===== src/rtl/tpx3_shutter_seq_pkg.sv =====
// tpx3_shutter_seq_pkg: shared widths and sequencer state encoding
package tpx3_shutter_seq_pkg;
   localparam int TPX3_CNT_WIDTH = 32;
   localparam int TPX3_REP_WIDTH = 16;
   typedef enum logic [2:0] {
      ST_IDLE,
      ST_T0,
      ST_DELAY,
      ST_OPEN,
      ST_GAP,
      ST_FIN
   } state_t;
endpackage


===== src/rtl/tpx3_seq_timer.sv =====
// tpx3_seq_timer: loadable down-counter, expired when it reaches zero
module tpx3_seq_timer #(
   parameter int W = 32
) (
   input  logic         i_clk,
   input  logic         i_rst,
   input  logic         i_load,
   input  logic         i_ce,
   input  logic [W-1:0] i_value,
   output logic         o_expired
);
   logic [W-1:0] r_cnt;
   always_ff @(posedge i_clk or posedge i_rst) begin
      if (i_rst) r_cnt <= '0;
      else if (i_load) r_cnt <= i_value;
      else if (i_ce && r_cnt != '0) r_cnt <= r_cnt - W'(1);
   end
   assign o_expired = (r_cnt == '0);
endmodule


===== src/rtl/tpx3_shutter_seq.sv =====
// tpx3_shutter_seq: Timepix3 shutter / T0_Sync frame sequencer
module tpx3_shutter_seq
   import tpx3_shutter_seq_pkg::*;
#(
   parameter int CNT_WIDTH = TPX3_CNT_WIDTH,
   parameter int REP_WIDTH = TPX3_REP_WIDTH
) (
   input  logic                 CLK,
   input  logic                 RST,
   input  logic                 START,
   input  logic                 STOP,
   input  logic                 CONF_T0_EN,
   input  logic [CNT_WIDTH-1:0] CONF_DELAY,
   input  logic [CNT_WIDTH-1:0] CONF_WIDTH,
   input  logic [CNT_WIDTH-1:0] CONF_GAP,
   input  logic [REP_WIDTH-1:0] CONF_REPEAT,
   output logic                 SHUTTER,
   output logic                 T0_SYNC,
   output logic                 BUSY,
   output logic                 DONE,
   output logic [REP_WIDTH-1:0] FRAME_CNT
);
   state_t               r_state, w_next;
   logic [CNT_WIDTH-1:0] r_delay, r_width, r_gap;
   logic [REP_WIDTH-1:0] r_repeat, r_fc, w_fc_inc;
   logic [CNT_WIDTH-1:0] w_delay, w_width, w_gap, w_tval;
   logic                 r_shutter, r_t0, r_busy, r_done;
   logic                 w_shutter, w_t0, w_busy, w_done;
   logic                 w_go, w_exp, w_last, w_abort;
   // In IDLE the config is not latched yet, so timer loads must see the inputs
   assign w_delay  = (r_state == ST_IDLE) ? CONF_DELAY : r_delay;
   assign w_width  = (r_state == ST_IDLE) ? CONF_WIDTH : r_width;
   assign w_gap    = (r_state == ST_IDLE) ? CONF_GAP : r_gap;
   assign w_go     = (r_state == ST_IDLE) && START && !STOP;
   assign w_fc_inc = (r_fc == '1) ? r_fc : r_fc + REP_WIDTH'(1);
   assign w_last   = (r_repeat != '0) && (w_fc_inc == r_repeat);
   assign w_abort  = STOP && (r_state inside {ST_T0, ST_DELAY, ST_OPEN, ST_GAP});
   // Durations of zero still occupy one cycle, hence the clamp before the -1
   assign w_tval   = (w_next == ST_DELAY) ? w_delay - CNT_WIDTH'(1) :
                     (w_next == ST_OPEN)  ? ((w_width == '0) ? '0 : w_width - CNT_WIDTH'(1)) :
                                            ((w_gap == '0) ? '0 : w_gap - CNT_WIDTH'(1));
   tpx3_seq_timer #(.W(CNT_WIDTH)) u_timer (
      .i_clk     (CLK),
      .i_rst     (RST),
      .i_load    (w_next != r_state),
      .i_ce      (r_busy),
      .i_value   (w_tval),
      .o_expired (w_exp)
   );
   always_ff @(posedge CLK or posedge RST) begin
      if (RST) begin
         r_state   <= ST_IDLE;
         r_shutter <= 1'b0;
         r_t0      <= 1'b0;
         r_busy    <= 1'b0;
         r_done    <= 1'b0;
      end else begin
         r_state   <= w_next;
         r_shutter <= w_shutter;
         r_t0      <= w_t0;
         r_busy    <= w_busy;
         r_done    <= w_done;
      end
   end
   always_comb begin
      w_next = r_state;
      case (r_state)
         ST_IDLE:  if (w_go) w_next = CONF_T0_EN ? ST_T0 : ((CONF_DELAY != '0) ? ST_DELAY : ST_OPEN);
         ST_T0:    w_next = (r_delay != '0) ? ST_DELAY : ST_OPEN;
         ST_DELAY: if (w_exp) w_next = ST_OPEN;
         ST_OPEN:  if (w_exp) w_next = w_last ? ST_FIN : ST_GAP;
         ST_GAP:   if (w_exp) w_next = ST_OPEN;
         default:  w_next = ST_IDLE;
      endcase
      if (w_abort) w_next = ST_FIN;
   end
   always_comb begin
      w_shutter = (w_next == ST_OPEN);
      w_t0      = (w_next == ST_T0);
      w_busy    = !(w_next inside {ST_IDLE, ST_FIN});
      w_done    = (w_next == ST_FIN);
   end
   always_ff @(posedge CLK or posedge RST) begin
      if (RST) begin
         r_delay  <= '0;
         r_width  <= '0;
         r_gap    <= '0;
         r_repeat <= '0;
         r_fc     <= '0;
      end else if (w_go) begin
         r_delay  <= CONF_DELAY;
         r_width  <= CONF_WIDTH;
         r_gap    <= CONF_GAP;
         r_repeat <= CONF_REPEAT;
         r_fc     <= '0;
      end else if (r_state == ST_OPEN && w_exp && !STOP) begin
         r_fc     <= w_fc_inc;
      end
   end
   assign SHUTTER   = r_shutter;
   assign T0_SYNC   = r_t0;
   assign BUSY      = r_busy;
   assign DONE      = r_done;
   assign FRAME_CNT = r_fc;
endmodule

===== config.mk =====
export PLATFORM = asap7
export DESIGN_NAME = tpx3_shutter_seq
export DESIGN_NICKNAME = d
export VERILOG_FILES = /design/src/rtl/tpx3_shutter_seq_pkg.sv /design/src/rtl/tpx3_seq_timer.sv /design/src/rtl/tpx3_shutter_seq.sv
export SDC_FILE = /design/constraint.sdc
export NUM_CORES = 1
export LEC_CHECK = 0
export ABC_AREA = 1
export BUFFER_PORTS_ARGS = -buffer_cell BUFx4_ASAP7_75t_R
export CORE_AREA = 1 1 21.3 21.5
export CORNER = BC
export CTS_CLUSTER_DIAMETER = 15
export DETAILED_ROUTE_END_ITERATION = 10
export DIE_AREA = 0 0 22.3 22.5
export GPL_TIMING_DRIVEN = 0
export PLACE_DENSITY = 0.81
export REMOVE_ABC_BUFFERS = 1
export SLEW_MARGIN = 10
export SYNTH_ARGS = -nofsm -noshare
export SYNTH_HDL_FRONTEND = slang
export SYNTH_SLANG_ARGS = --single-unit

===== constraint.sdc =====
# times in ps, capacitances in fF
create_clock -name CLK -period 380 [get_ports CLK]
set_clock_uncertainty 20 [all_clocks]
set_input_delay 38 -clock CLK [delete_from_list [all_inputs] [get_ports CLK]]
set_output_delay 38 -clock CLK [all_outputs]
set_load 3 [all_outputs]

==> impl_metrics.env, run 1 <==
export IMPL_final_area_um2=281.7
export IMPL_finalPower_uw=7615
export IMPL_diodes=0
export IMPL_clock_path_buffers=2
export IMPL_ir_drop_uv=10040
export IMPL_fmaxAchievable_ghz=2.573
export IMPL_track_usage=0.1316
export IMPL_critical_path_max_stage_delay_ps=52
export IMPL_drtIter0Drc=375
export IMPL_ys_seq_area_frac=0.3133
export IMPL_fp_coreArea_um2=410.1
export IMPL_ys_seq_elements=167
export IMPL_vias_per_cell=6.994
export IMPL_finalSetupTns_ps=-54.68
export IMPL_clk_pin_slew_ps=15
export IMPL_rows=75
export IMPL_grt_pass1_vias=16980
export IMPL_syn_inst=1654
export IMPL_setup_viol=20
export IMPL_clock_latency_ps=71
export IMPL_wl_m3_um=2981
export IMPL_cp_common_cell="NAND2x2"
export IMPL_final_common_cell="BUFx2"
export IMPL_fp_dieH_um=22.50
export IMPL_die_w_um=22.30
export IMPL_drv_slew=0
export IMPL_yosysWarnings=1
export IMPL_grt_pass1_wl_um=8530
export IMPL_drtPass1Iterations=6
export IMPL_cts_root_buf="BUFx4"
export IMPL_hold_path_class="in2reg"
export IMPL_wl_m4_um=695
export IMPL_synth_area_um2=202.1
export IMPL_gp_congestion=0.5906
export IMPL_cts_tree="built"
export IMPL_crit_path_cell_trace="NAND2x1 > NOR2x1 > NAND2x2 > NOR2x2 > NAND2x1 > NOR2x1 > NAND2x2 > NOR2x2 > NAND2x2 > AO21x1 > INVx1 > OAI21x1 > BUFx3 > NAND2x2 > NAND3x1 > OAI21x1 > NAND2x1"
export IMPL_die_area_um2=501.8
export IMPL_max_cap_violations=0
export IMPL_status="complete, but fails checks"
export IMPL_drive_gt1_frac=0.4111
export IMPL_wl_per_cell_um=2.153
export IMPL_final_cell_mix="BUFx2 (379), NOR2x1 (281), AO21x1 (210), INVx1 (177)"
export IMPL_h_tree_depth=4
export IMPL_tightest_slew_ps=140.3
export IMPL_avgSynthCellArea_um2=0.1222
export IMPL_final_hold_viol_count=0
export IMPL_place_ws_ps=-278.3
export IMPL_grt_max_degree=71
export IMPL_setup_slack_ps=-8.637
export IMPL_drcViolationCount=0
export IMPL_path_max_fanout=11
export IMPL_ioPinCount=137
export IMPL_startpoint_type="register"
export IMPL_cts_sinks=167
export IMPL_utilization=0.6869
export IMPL_start_util=0.4927
export IMPL_area_growth_syn_to_layout_pct=39.41
export IMPL_worstPathArrival_ps=421
export IMPL_critPathRequiredTime_ps=412
export IMPL_maxUsedRoutingLayer="M6"
export IMPL_port_buffers=136
export IMPL_path_class="reg2reg"
export IMPL_nFillCells=1755
export IMPL_ant_nets=0
export IMPL_power_density_nw_per_um2=27030
export IMPL_cp_end_kind="register"
export IMPL_violations="negative setup slack"
export IMPL_place_hpwl_um=3295
export IMPL_final_min_clock_period_ps=388.6
export IMPL_wirelength_um=5654
export IMPL_leakage_uw=0.1668
export IMPL_post_route_period_util=1.023
export IMPL_finalNetCount=2581
export IMPL_slew_headroom=0.5615
export IMPL_grt_remaining_overflow=0
export IMPL_cts_buffers=17
export IMPL_ys_types=32
export IMPL_postPlaceCellArea_um2=225.6
export IMPL_rsz0062_at_grt="yes"
export IMPL_hold_depth=5
export IMPL_drt_m2_wl_um=1742
export IMPL_cp_slowest_cell="DFFASRHQNx1"
export IMPL_num_vias=18370
export IMPL_reg2regPathDepth=17
==> power breakdown <==
part / leakage [uW] / switching [uW] / internal (uW)
Combinational: 0.143 / 2850 / 2720
Sequential: 0.0192 / 305 / 1130
Clock: 0.00467 / 302 / 312
Total: 0.167 / 3450 / 4160
==> final timing paths <==
path	startpoint	slack, ps	endpoint
worst max-delay path	u_timer.r_cnt[6]$_DFFE_PP0P_	-9	u_timer.r_cnt[30]$_DFFE_PP0P_
worst min-delay path	CONF_WIDTH[0]	2	r_width[0]$_DFFE_PP0P_
worst max register to register	u_timer.r_cnt[6]$_DFFE_PP0P_	-9	u_timer.r_cnt[30]$_DFFE_PP0P_
worst min register to register	FRAME_CNT[2]$_DFFE_PP0P_	32	FRAME_CNT[2]$_DFFE_PP0P_
max in group asynchronous	RST	249	r_width[25]$_DFFE_PP0P_
min in group asynchronous	RST	8	r_delay[5]$_DFFE_PP0P_
==> critical path, delay by kind of cell (launching register included) <==
family	cells	cell delay, ps
buffers and inverters	2	43
AND/OR/NAND/NOR	12	181
AO/OA/AOI/OAI	3	67
flip-flops	1	52
==> registers in the layout (all words and copies together), names as in the netlist <==
name	count
r_gap	32
FRAME_CNT	16
r_state	3
DONE	1
r_delay	32
u_timer.r_cnt	32
SHUTTER	1
BUSY	1
T0_SYNC	1
r_repeat	16
r_width	32
==> layout make-up <==
| type | instances | area, um^2 | share of cell area |
|---|---|---|---|
| clock buffer | 19 | 3.835 | 0.01361 |
| clock inverter | 12 | 1.895 | 0.006729 |
| inverter | 187 | 8.879 | 0.03152 |
| multi-input combinational | 1236 | 129.9 | 0.4612 |
| sequential | 167 | 63.31 | 0.2247 |
| tap | 150 | 4.374 | 0.01553 |
| tie | 167 | 7.305 | 0.02593 |
| timing repair buffer | 686 | 62.01 | 0.2201 |
| timing repair inverter | 2 | 0.1604 | 0.0005694 |
==> synth_stat cells <==
library cell,instances,area (um^2)
NOR2x2,5,0.7290
NOR3x1,14,2.245
AO22x1,13,1.706
BUFx6f,3,0.4374
INVx2,6,0.3499
OA21x2,51,5.205
AOI22x1,2,0.2916
TIEHIx1,1,0.04374
NAND3x1,19,3.047
OR4x1,13,1.327
OR2x2,21,1.837
AO21x1,214,18.72
OAI22x1,2,0.2916
BUFx4f,2,0.2333
AOI21x1,61,7.115
DFFASRHQNx1,167,63.31
OAI21x1,130,15.16
XOR2x2,59,9.462
OR5x1,6,0.6998
AOI211x1,4,0.6998
NAND2x2,8,1.166
AND4x1,18,1.837
NOR2x1,300,26.24
AND3x1,37,3.237
BUFx2,54,3.937
AND2x2,60,5.249
XNOR2x2,23,3.689
OR3x1,14,1.225
AND5x1,4,0.4666
NAND2x1,143,12.51
BUFx3,19,1.662
INVx1,181,7.917
==> through the flow <==
stage	std cells	hold slack, ps
finish	2626	1.923
global route	2626	-0.5528
CTS	2550	0.03999
detailed placement	2041	22.44
global placement	2028	21.64
floorplan	1742	20.23
==> repair_timing <==
item / CTS / global route
resized for setup: 65 / 50
hold buffers: 369 / 10
gates cloned: 18 / 6
setup endpoints to repair: 141 / 32
hold endpoints to repair: 150 / 10
pin swaps: 53 / 74
setup buffers: 91 / 60
==> logic make-up after synthesis <==
group / synth area share
AND/OR/NAND/NOR: 0.3060
XOR/XNOR: 0.06509
other: 0.0002165
AO/OA/AOI/OAI: 0.2435
flip-flops: 0.3133
buffers and inverters: 0.07194
==> metal layers <==
metal	up-vias	global-route usage
M7	-	0
M6	0	0
M5	6	0.03546
M4	197	0.03416
M3	1489	0.2905
M2	9826	0.2780
M1	6847	-
Note: power is estimated with default switching activity, not from simulation.
==> run 2, diff against run 1 <==
Settings changed: CORE_AREA 1 1 21.3 21.5 to 1 1 19.5 23.4, DIE_AREA 0 0 22.3 22.5 to 0 0 20.5 24.4, PLACE_DENSITY 0.81 to 0.82.
==> run 2 against run 1 <==
The flow still finishes with violations (negative setup slack). Sequential power is essentially flat. Clock-buffer cell count grew 6. Utilization decreased by 0.42 points.
==> impl_metrics.env, run 2 (synthesized netlist as in run 1, its figures left out) <==
export IMPL_clock_latency_ps=64
export IMPL_wirelength_um=5671
export IMPL_die_area_um2=500.2
export IMPL_status="complete, but fails checks"
export IMPL_ir_drop_uv=10710
export IMPL_max_cap_violations=0
export IMPL_place_hpwl_um=3229
export IMPL_rsz0062_at_grt="yes"
export IMPL_place_inst=2055
export IMPL_place_ws_ps=-261.4
export IMPL_drv_slew=0
export IMPL_finalSetupTns_ps=-43.71
export IMPL_drive_gt1_frac=0.3991
export IMPL_post_route_period_util=1.018
export IMPL_diodes=0
export IMPL_fp_dieH_um=24.40
export IMPL_slew_headroom=0.6171
export IMPL_utilization=0.6827
export IMPL_final_common_cell="BUFx2"
export IMPL_p_int_uw=4342
export IMPL_port_buffers=136
export IMPL_hold_path_class="in2reg"
export IMPL_grt_max_degree=56
export IMPL_clk_pin_slew_ps=12
export IMPL_switching_share=0.4422
export IMPL_seq_area_um2=63.31
export IMPL_p_comb_frac=0.707
export IMPL_power_density_nw_per_um2=27890
export IMPL_critPathBufInv=5
export IMPL_fp_coreArea_um2=408.9
export IMPL_crit_path_cell_trace="BUFx3 > BUFx6f > NAND3x2 > BUFx3 > BUFx12f > OAI21x1 > NOR2x1 > NAND2x2 > NOR2x2 > NAND2x2 > NOR2x2 > NAND2x2 > NOR2x2 > AND4x2 > BUFx6f > OR3x1 > NAND2x1 > NAND2x1 > AOI21x1"
export IMPL_grt_remaining_overflow=0
export IMPL_nFillCells=1646
export IMPL_power_frac_seq=0.185
export IMPL_setup_viol=16
export IMPL_drcViolationCount=0
export IMPL_crit_family="simple AND/OR/NAND/NOR gates"
export IMPL_track_usage=0.1287
export IMPL_tightest_slew_ps=122.5
export IMPL_finalNetCount=2537
export IMPL_cts_root_buf="BUFx8"
export IMPL_fmaxAchievable_ghz=2.585
export IMPL_area_growth_syn_to_layout_pct=38.17
export IMPL_multi_input_area_um2=129.0
export IMPL_final_hold_worst_slack_ps=2.399
export IMPL_ant_nets=0
export IMPL_start_util=0.4942
export IMPL_grt_pass1_vias=16350
export IMPL_cts_buffers=17
export IMPL_num_vias=18220
export IMPL_cp_end_kind="register"
export IMPL_clock_path_buffers=2
export IMPL_rrSetupSlack_ps=-7
export IMPL_fin_cells=2597
export IMPL_cts_tree="built"
export IMPL_violations="negative setup slack"
export IMPL_critical_path_max_stage_delay_ps=44
export IMPL_startpoint_type="register"
export IMPL_gp_congestion=0.5816
export IMPL_final_cell_mix="BUFx2 (325), NOR2x1 (284), AO21x1 (210), INVx1 (176)"
export IMPL_vias_per_cell=7.014
export IMPL_path_class="reg2reg"
export IMPL_ioPinCount=137
export IMPL_final_hold_viol_count=0
export IMPL_p_clk_frac=0.108
export IMPL_setup_slack_ps=-6.782
export IMPL_p_switching_uw=3442
export IMPL_h_tree_depth=4
export IMPL_drtIter0Drc=398
export IMPL_worstPathArrival_ps=414
export IMPL_cp_slowest_cell="DFFASRHQNx1"
export IMPL_leakage_uw=0.1667
export IMPL_wl_per_cell_um=2.184
export IMPL_critPathRequiredTime_ps=407
export IMPL_drtPass1Iterations=4
export IMPL_cts_sinks=167
export IMPL_final_min_clock_period_ps=386.8
export IMPL_path_max_fanout=12
export IMPL_grt_pass1_wl_um=8239
export IMPL_die_w_um=20.50
export IMPL_rows=82
run 2: changes by cell type in the layout (fill, tap and decap cells not counted), moves of 3 or more:
cell / change
BUFx6f: -10
BUFx2: -54
INVx5: -4
INVx2: +3
BUFx16f: +16
BUFx4f: -4
NOR2x2: -4
NOR2x1: +3
BUFx3: +24
AND2x4: -3
AND2x2: +3
BUFx8: +6
BUFx10: -16
run 2: layer usage:
metal | part of all wire | GRT usage | routed length [um] | vias up
M3 | 0.53 | 0.2870 | 3028 | 1468
M7 | 0.00053 | 0 | 3 | -
M5 | 0.037 | 0.03499 | 211 | 6
M4 | 0.13 | 0.02883 | 737 | 163
M2 | 0.30 | 0.2724 | 1686 | 9815
M1 | - | - | - | 6759
M6 | 0.00035 | 0 | 2 | 4
run 2: repair_timing:
item                                    in CTS  in global routing
hold buffers                               317                  8
setup buffers                               84                 78
endpoints found under the hold margin      150                  8
endpoints found under the setup margin      91                 32
pin swaps                                   52                 71
gates cloned                                16                  7
gates resized for setup                     70                 36
run 2: path summary, 6_finish.rpt:
kind                                           endpoint                      from  cells past startpoint
max                        u_timer.r_cnt[4]$_DFFE_PP0P_      r_state[0]$_DFF_PP0_                     19
min                            r_repeat[13]$_DFFE_PP0P_           CONF_REPEAT[13]                      4
max reg2reg                u_timer.r_cnt[4]$_DFFE_PP0P_      r_state[0]$_DFF_PP0_                     19
min reg2reg                    FRAME_CNT[2]$_DFFE_PP0P_  FRAME_CNT[2]$_DFFE_PP0P_                      2
max in group asynchronous       r_width[20]$_DFFE_PP0P_                       RST                      7
min in group asynchronous       r_repeat[5]$_DFFE_PP0P_                       RST                      5
run 2: power groups by stage:
stage / Combinational [uW] / Sequential, uW / Clock (uW)
2_1_floorplan: 4040 / 1430 / 0
3_3_place_gp: 4320 / 1460 / 0
3_5_place_dp: 4360 / 1460 / 0
4_1_cts: 5070 / 1430 / 844
5_1_grt: 5670 / 1460 / 864
6_report: 5500 / 1440 / 843
run 2: per-stage QoR:
stage / instance area (um^2) / total power, uW
detailed placement: 226.0 / 5823
floorplan: 203.0 / 5468
finish: 279.2 / 7785
global route: 279.2 / 7987
global placement: 221.7 / 5788
CTS: 268.9 / 7350
run 2: worst reg2reg max path, stage by stage (launching register included):
cell	delay, ps
DFFASRHQNx1	44
BUFx3	19
BUFx6f	14
NAND3x2	13
BUFx3	21
BUFx12f	17
OAI21x1	17
NOR2x1	19
NAND2x2	16
NOR2x2	13
NAND2x2	15
NOR2x2	15
NAND2x2	14
NOR2x2	11
AND4x2	24
BUFx6f	24
OR3x1	26
NAND2x1	13
NAND2x1	10
AOI21x1	9
run 2: final cells by class:
type | instances | share of cell area
well taps | 164 | 0.01713
tie cells | 167 | 0.02617
repair buffers | 642 | 0.2083
multi-input cells | 1234 | 0.4623
clock inverters | 7 | 0.002298
clock buffers | 25 | 0.02486
inverters | 187 | 0.03097
repair inverters | 4 | 0.001201
flip-flops and latches | 167 | 0.2268
==> run 3, diff against run 2 <==
==> constraint.sdc (replaced) <==
# times in ps, capacitances in fF
create_clock -name CLK -period 380 [get_ports CLK]
set_clock_uncertainty 20 [all_clocks]
set_input_delay 95 -clock CLK [delete_from_list [all_inputs] [get_ports CLK]]
set_output_delay 95 -clock CLK [all_outputs]
set_load 3 [all_outputs]
==> run 3 against run 2 <==
Register-to-register slack improved by 2 ps. Critical path type unchanged. Routed wire length shrank 11%. Total power is 3.8% lower. Non-clock buffer count down 326. First-iteration DRC count down 36%. Die area is the same. Highest routed layer is now M6. Worst setup slack improved by 1.7 ps. Critical path depth is 1 lower. Design area down 8.3%. The run still ends with negative setup slack unresolved. Sequential power barely moved. Sequential cell count is the same. Largest power group unchanged. Global-route usage fell by 1.2 points.
==> impl_metrics.env, run 3 (synthesized netlist as in run 1, its figures left out) <==
export IMPL_rsz0062_at_grt="yes"
export IMPL_fp_coreArea_um2=408.9
export IMPL_finalNetCount=2211
export IMPL_drtPass1Iterations=4
export IMPL_worstPathArrival_ps=408
export IMPL_nFillCells=1846
export IMPL_fmaxAchievable_ghz=2.597
export IMPL_cp_slowest_cell="DFFASRHQNx1"
export IMPL_crit_path_cell_trace="NAND2x1 > NOR2x1 > NAND2x2 > NOR2x2 > NAND2x1 > NOR2x1 > NAND2x2 > NOR2x1 > NAND2x2 > AO21x1 > INVx1 > OAI21x1 > NAND2x2 > BUFx6f > NOR2x2 > BUFx3 > NAND2x1 > NAND2x1"
export IMPL_ioPinCount=137
export IMPL_cp_end_kind="register"
export IMPL_final_common_cell="NOR2x1"
export IMPL_port_buffers=136
export IMPL_violations="negative setup slack"
export IMPL_h_tree_depth=4
export IMPL_place_ws_ps=-261.4
export IMPL_wl_m4_um=657
export IMPL_p_switching_uw=3324
export IMPL_postCtsHoldBufs=0
export IMPL_utilization=0.6260
export IMPL_clock_path_buffers=2
export IMPL_area_growth_syn_to_layout_pct=26.68
export IMPL_fin_cells=2271
export IMPL_switching_share=0.4437
export IMPL_cts_sinks=167
export IMPL_grt_remaining_overflow=0
export IMPL_critical_path_max_stage_delay_ps=50
export IMPL_status="complete, but fails checks"
export IMPL_setup_slack_ps=-5.080
export IMPL_critPathRequiredTime_ps=403
export IMPL_tightest_slew_ps=141.8
export IMPL_p_clk_frac=0.112
export IMPL_fp_dieH_um=24.40
export IMPL_drcViolationCount=0
export IMPL_clock_latency_ps=65
export IMPL_startpoint_type="register"
export IMPL_clk_pin_slew_ps=16
export IMPL_finalSetupTns_ps=-23.09
export IMPL_hold_path_class="in2reg"
export IMPL_p_comb_frac=0.697
export IMPL_grt_pass1_wl_um=7403
export IMPL_leakage_uw=0.1533
export IMPL_grt_max_degree=56
export IMPL_place_inst=2055
export IMPL_cts_buffers=17
export IMPL_final_cell_mix="NOR2x1 (282), AO21x1 (209), INVx1 (176), DFFASRHQNx1 (167), TIEHIx1 (167)"
export IMPL_maxUsedRoutingLayer="M6"
export IMPL_drv_slew=0
export IMPL_diodes=0
export IMPL_path_class="reg2reg"
export IMPL_wirelength_um=5043
export IMPL_cts_root_buf="BUFx8"
export IMPL_num_vias=16200
export IMPL_track_usage=0.1165
export IMPL_setup_viol=11
export IMPL_drtIter0Drc=253
export IMPL_wl_m3_um=2611
export IMPL_die_w_um=20.50
export IMPL_rrSetupSlack_ps=-5
export IMPL_ant_nets=0
export IMPL_ir_drop_uv=9122
export IMPL_drive_gt1_frac=0.3085
export IMPL_slew_headroom=0.5569
export IMPL_die_area_um2=500.2
export IMPL_wl_per_cell_um=2.221
export IMPL_p_int_uw=4167
export IMPL_post_route_period_util=1.013
export IMPL_cts_tree="built"
export IMPL_power_density_nw_per_um2=29260
export IMPL_max_cap_violations=0
export IMPL_rows=82
export IMPL_gp_congestion=0.5816
export IMPL_vias_per_cell=7.131
export IMPL_final_hold_worst_slack_ps=28.03
export IMPL_final_hold_viol_count=0
export IMPL_place_hpwl_um=3229
export IMPL_power_frac_seq=0.192
export IMPL_final_min_clock_period_ps=385.1
export IMPL_path_max_fanout=8
export IMPL_start_util=0.4942
export IMPL_drt_m2_wl_um=1590
export IMPL_grt_pass1_vias=14430
[run 3: timing repair]
| item | in CTS | in global routing |
|---|---|---|
| setup buffers | 84 | 75 |
| gates resized for setup | 70 | 48 |
| pin swaps | 52 | 72 |
| gates cloned | 16 | 9 |
| endpoints found under the setup margin | 91 | 32 |
[run 3: final timing paths]
kind	depth (start not counted)	to	from
worst max-delay path	18	u_timer.r_cnt[30]$_DFFE_PP0P_	u_timer.r_cnt[6]$_DFFE_PP0P_
worst min register to register	2	u_timer.r_cnt[7]$_DFFE_PP0P_	u_timer.r_cnt[7]$_DFFE_PP0P_
max in group asynchronous	4	r_width[27]$_DFFE_PP0P_	RST
worst max register to register	18	u_timer.r_cnt[30]$_DFFE_PP0P_	u_timer.r_cnt[6]$_DFFE_PP0P_
min in group asynchronous	2	r_repeat[5]$_DFFE_PP0P_	RST
worst min-delay path	2	r_gap[12]$_DFFE_PP0P_	CONF_GAP[12]
[run 3: critical path, delay by kind of cell, from the launching register on]
family / cells / cell delay [ps]
DFF: 1 / 50
buffers and inverters: 3 / 56
and+or+nand+nor: 13 / 178
AOI/OAI and AO/OA: 2 / 52
[run 3: cell type report]
type | instances | area (um^2) | area share
clock buffer | 25 | 6.940 | 0.02711
clock inverter | 7 | 0.6415 | 0.002506
inverter | 187 | 8.675 | 0.03389
multi-input combinational | 1234 | 129.2 | 0.5047
sequential | 167 | 63.31 | 0.2473
tap | 164 | 4.782 | 0.01868
tie | 167 | 7.305 | 0.02854
timing repair buffer | 316 | 34.79 | 0.1359
timing repair inverter | 4 | 0.3353 | 0.001310
[run 3: power groups by stage]
| stage | registers [uW] | logic (uW) | clock network (uW) |
|---|---|---|---|
| final | 1440 | 5220 | 837 |
| after global routing | 1450 | 5390 | 864 |
| after CTS | 1430 | 4810 | 844 |
| after detailed placement | 1460 | 4360 | 0 |
| after global placement | 1460 | 4320 | 0 |
| after floorplan | 1430 | 4040 | 0 |
[run 3: layer usage]
layer,vias to the layer above,global-route usage
M5,4,0.03426
M6,0,0
M1,6107,-
M4,132,0.02899
M2,8786,0.2554
M7,-,0
M3,1166,0.2481
[run 3: metrics by stage]
stage,power [uW],instance area (um^2)
finish,7491,256.0
global route,7701,256.0
CTS,7087,245.8
detailed placement,5823,226.0
global placement,5788,221.7
floorplan,5468,203.0
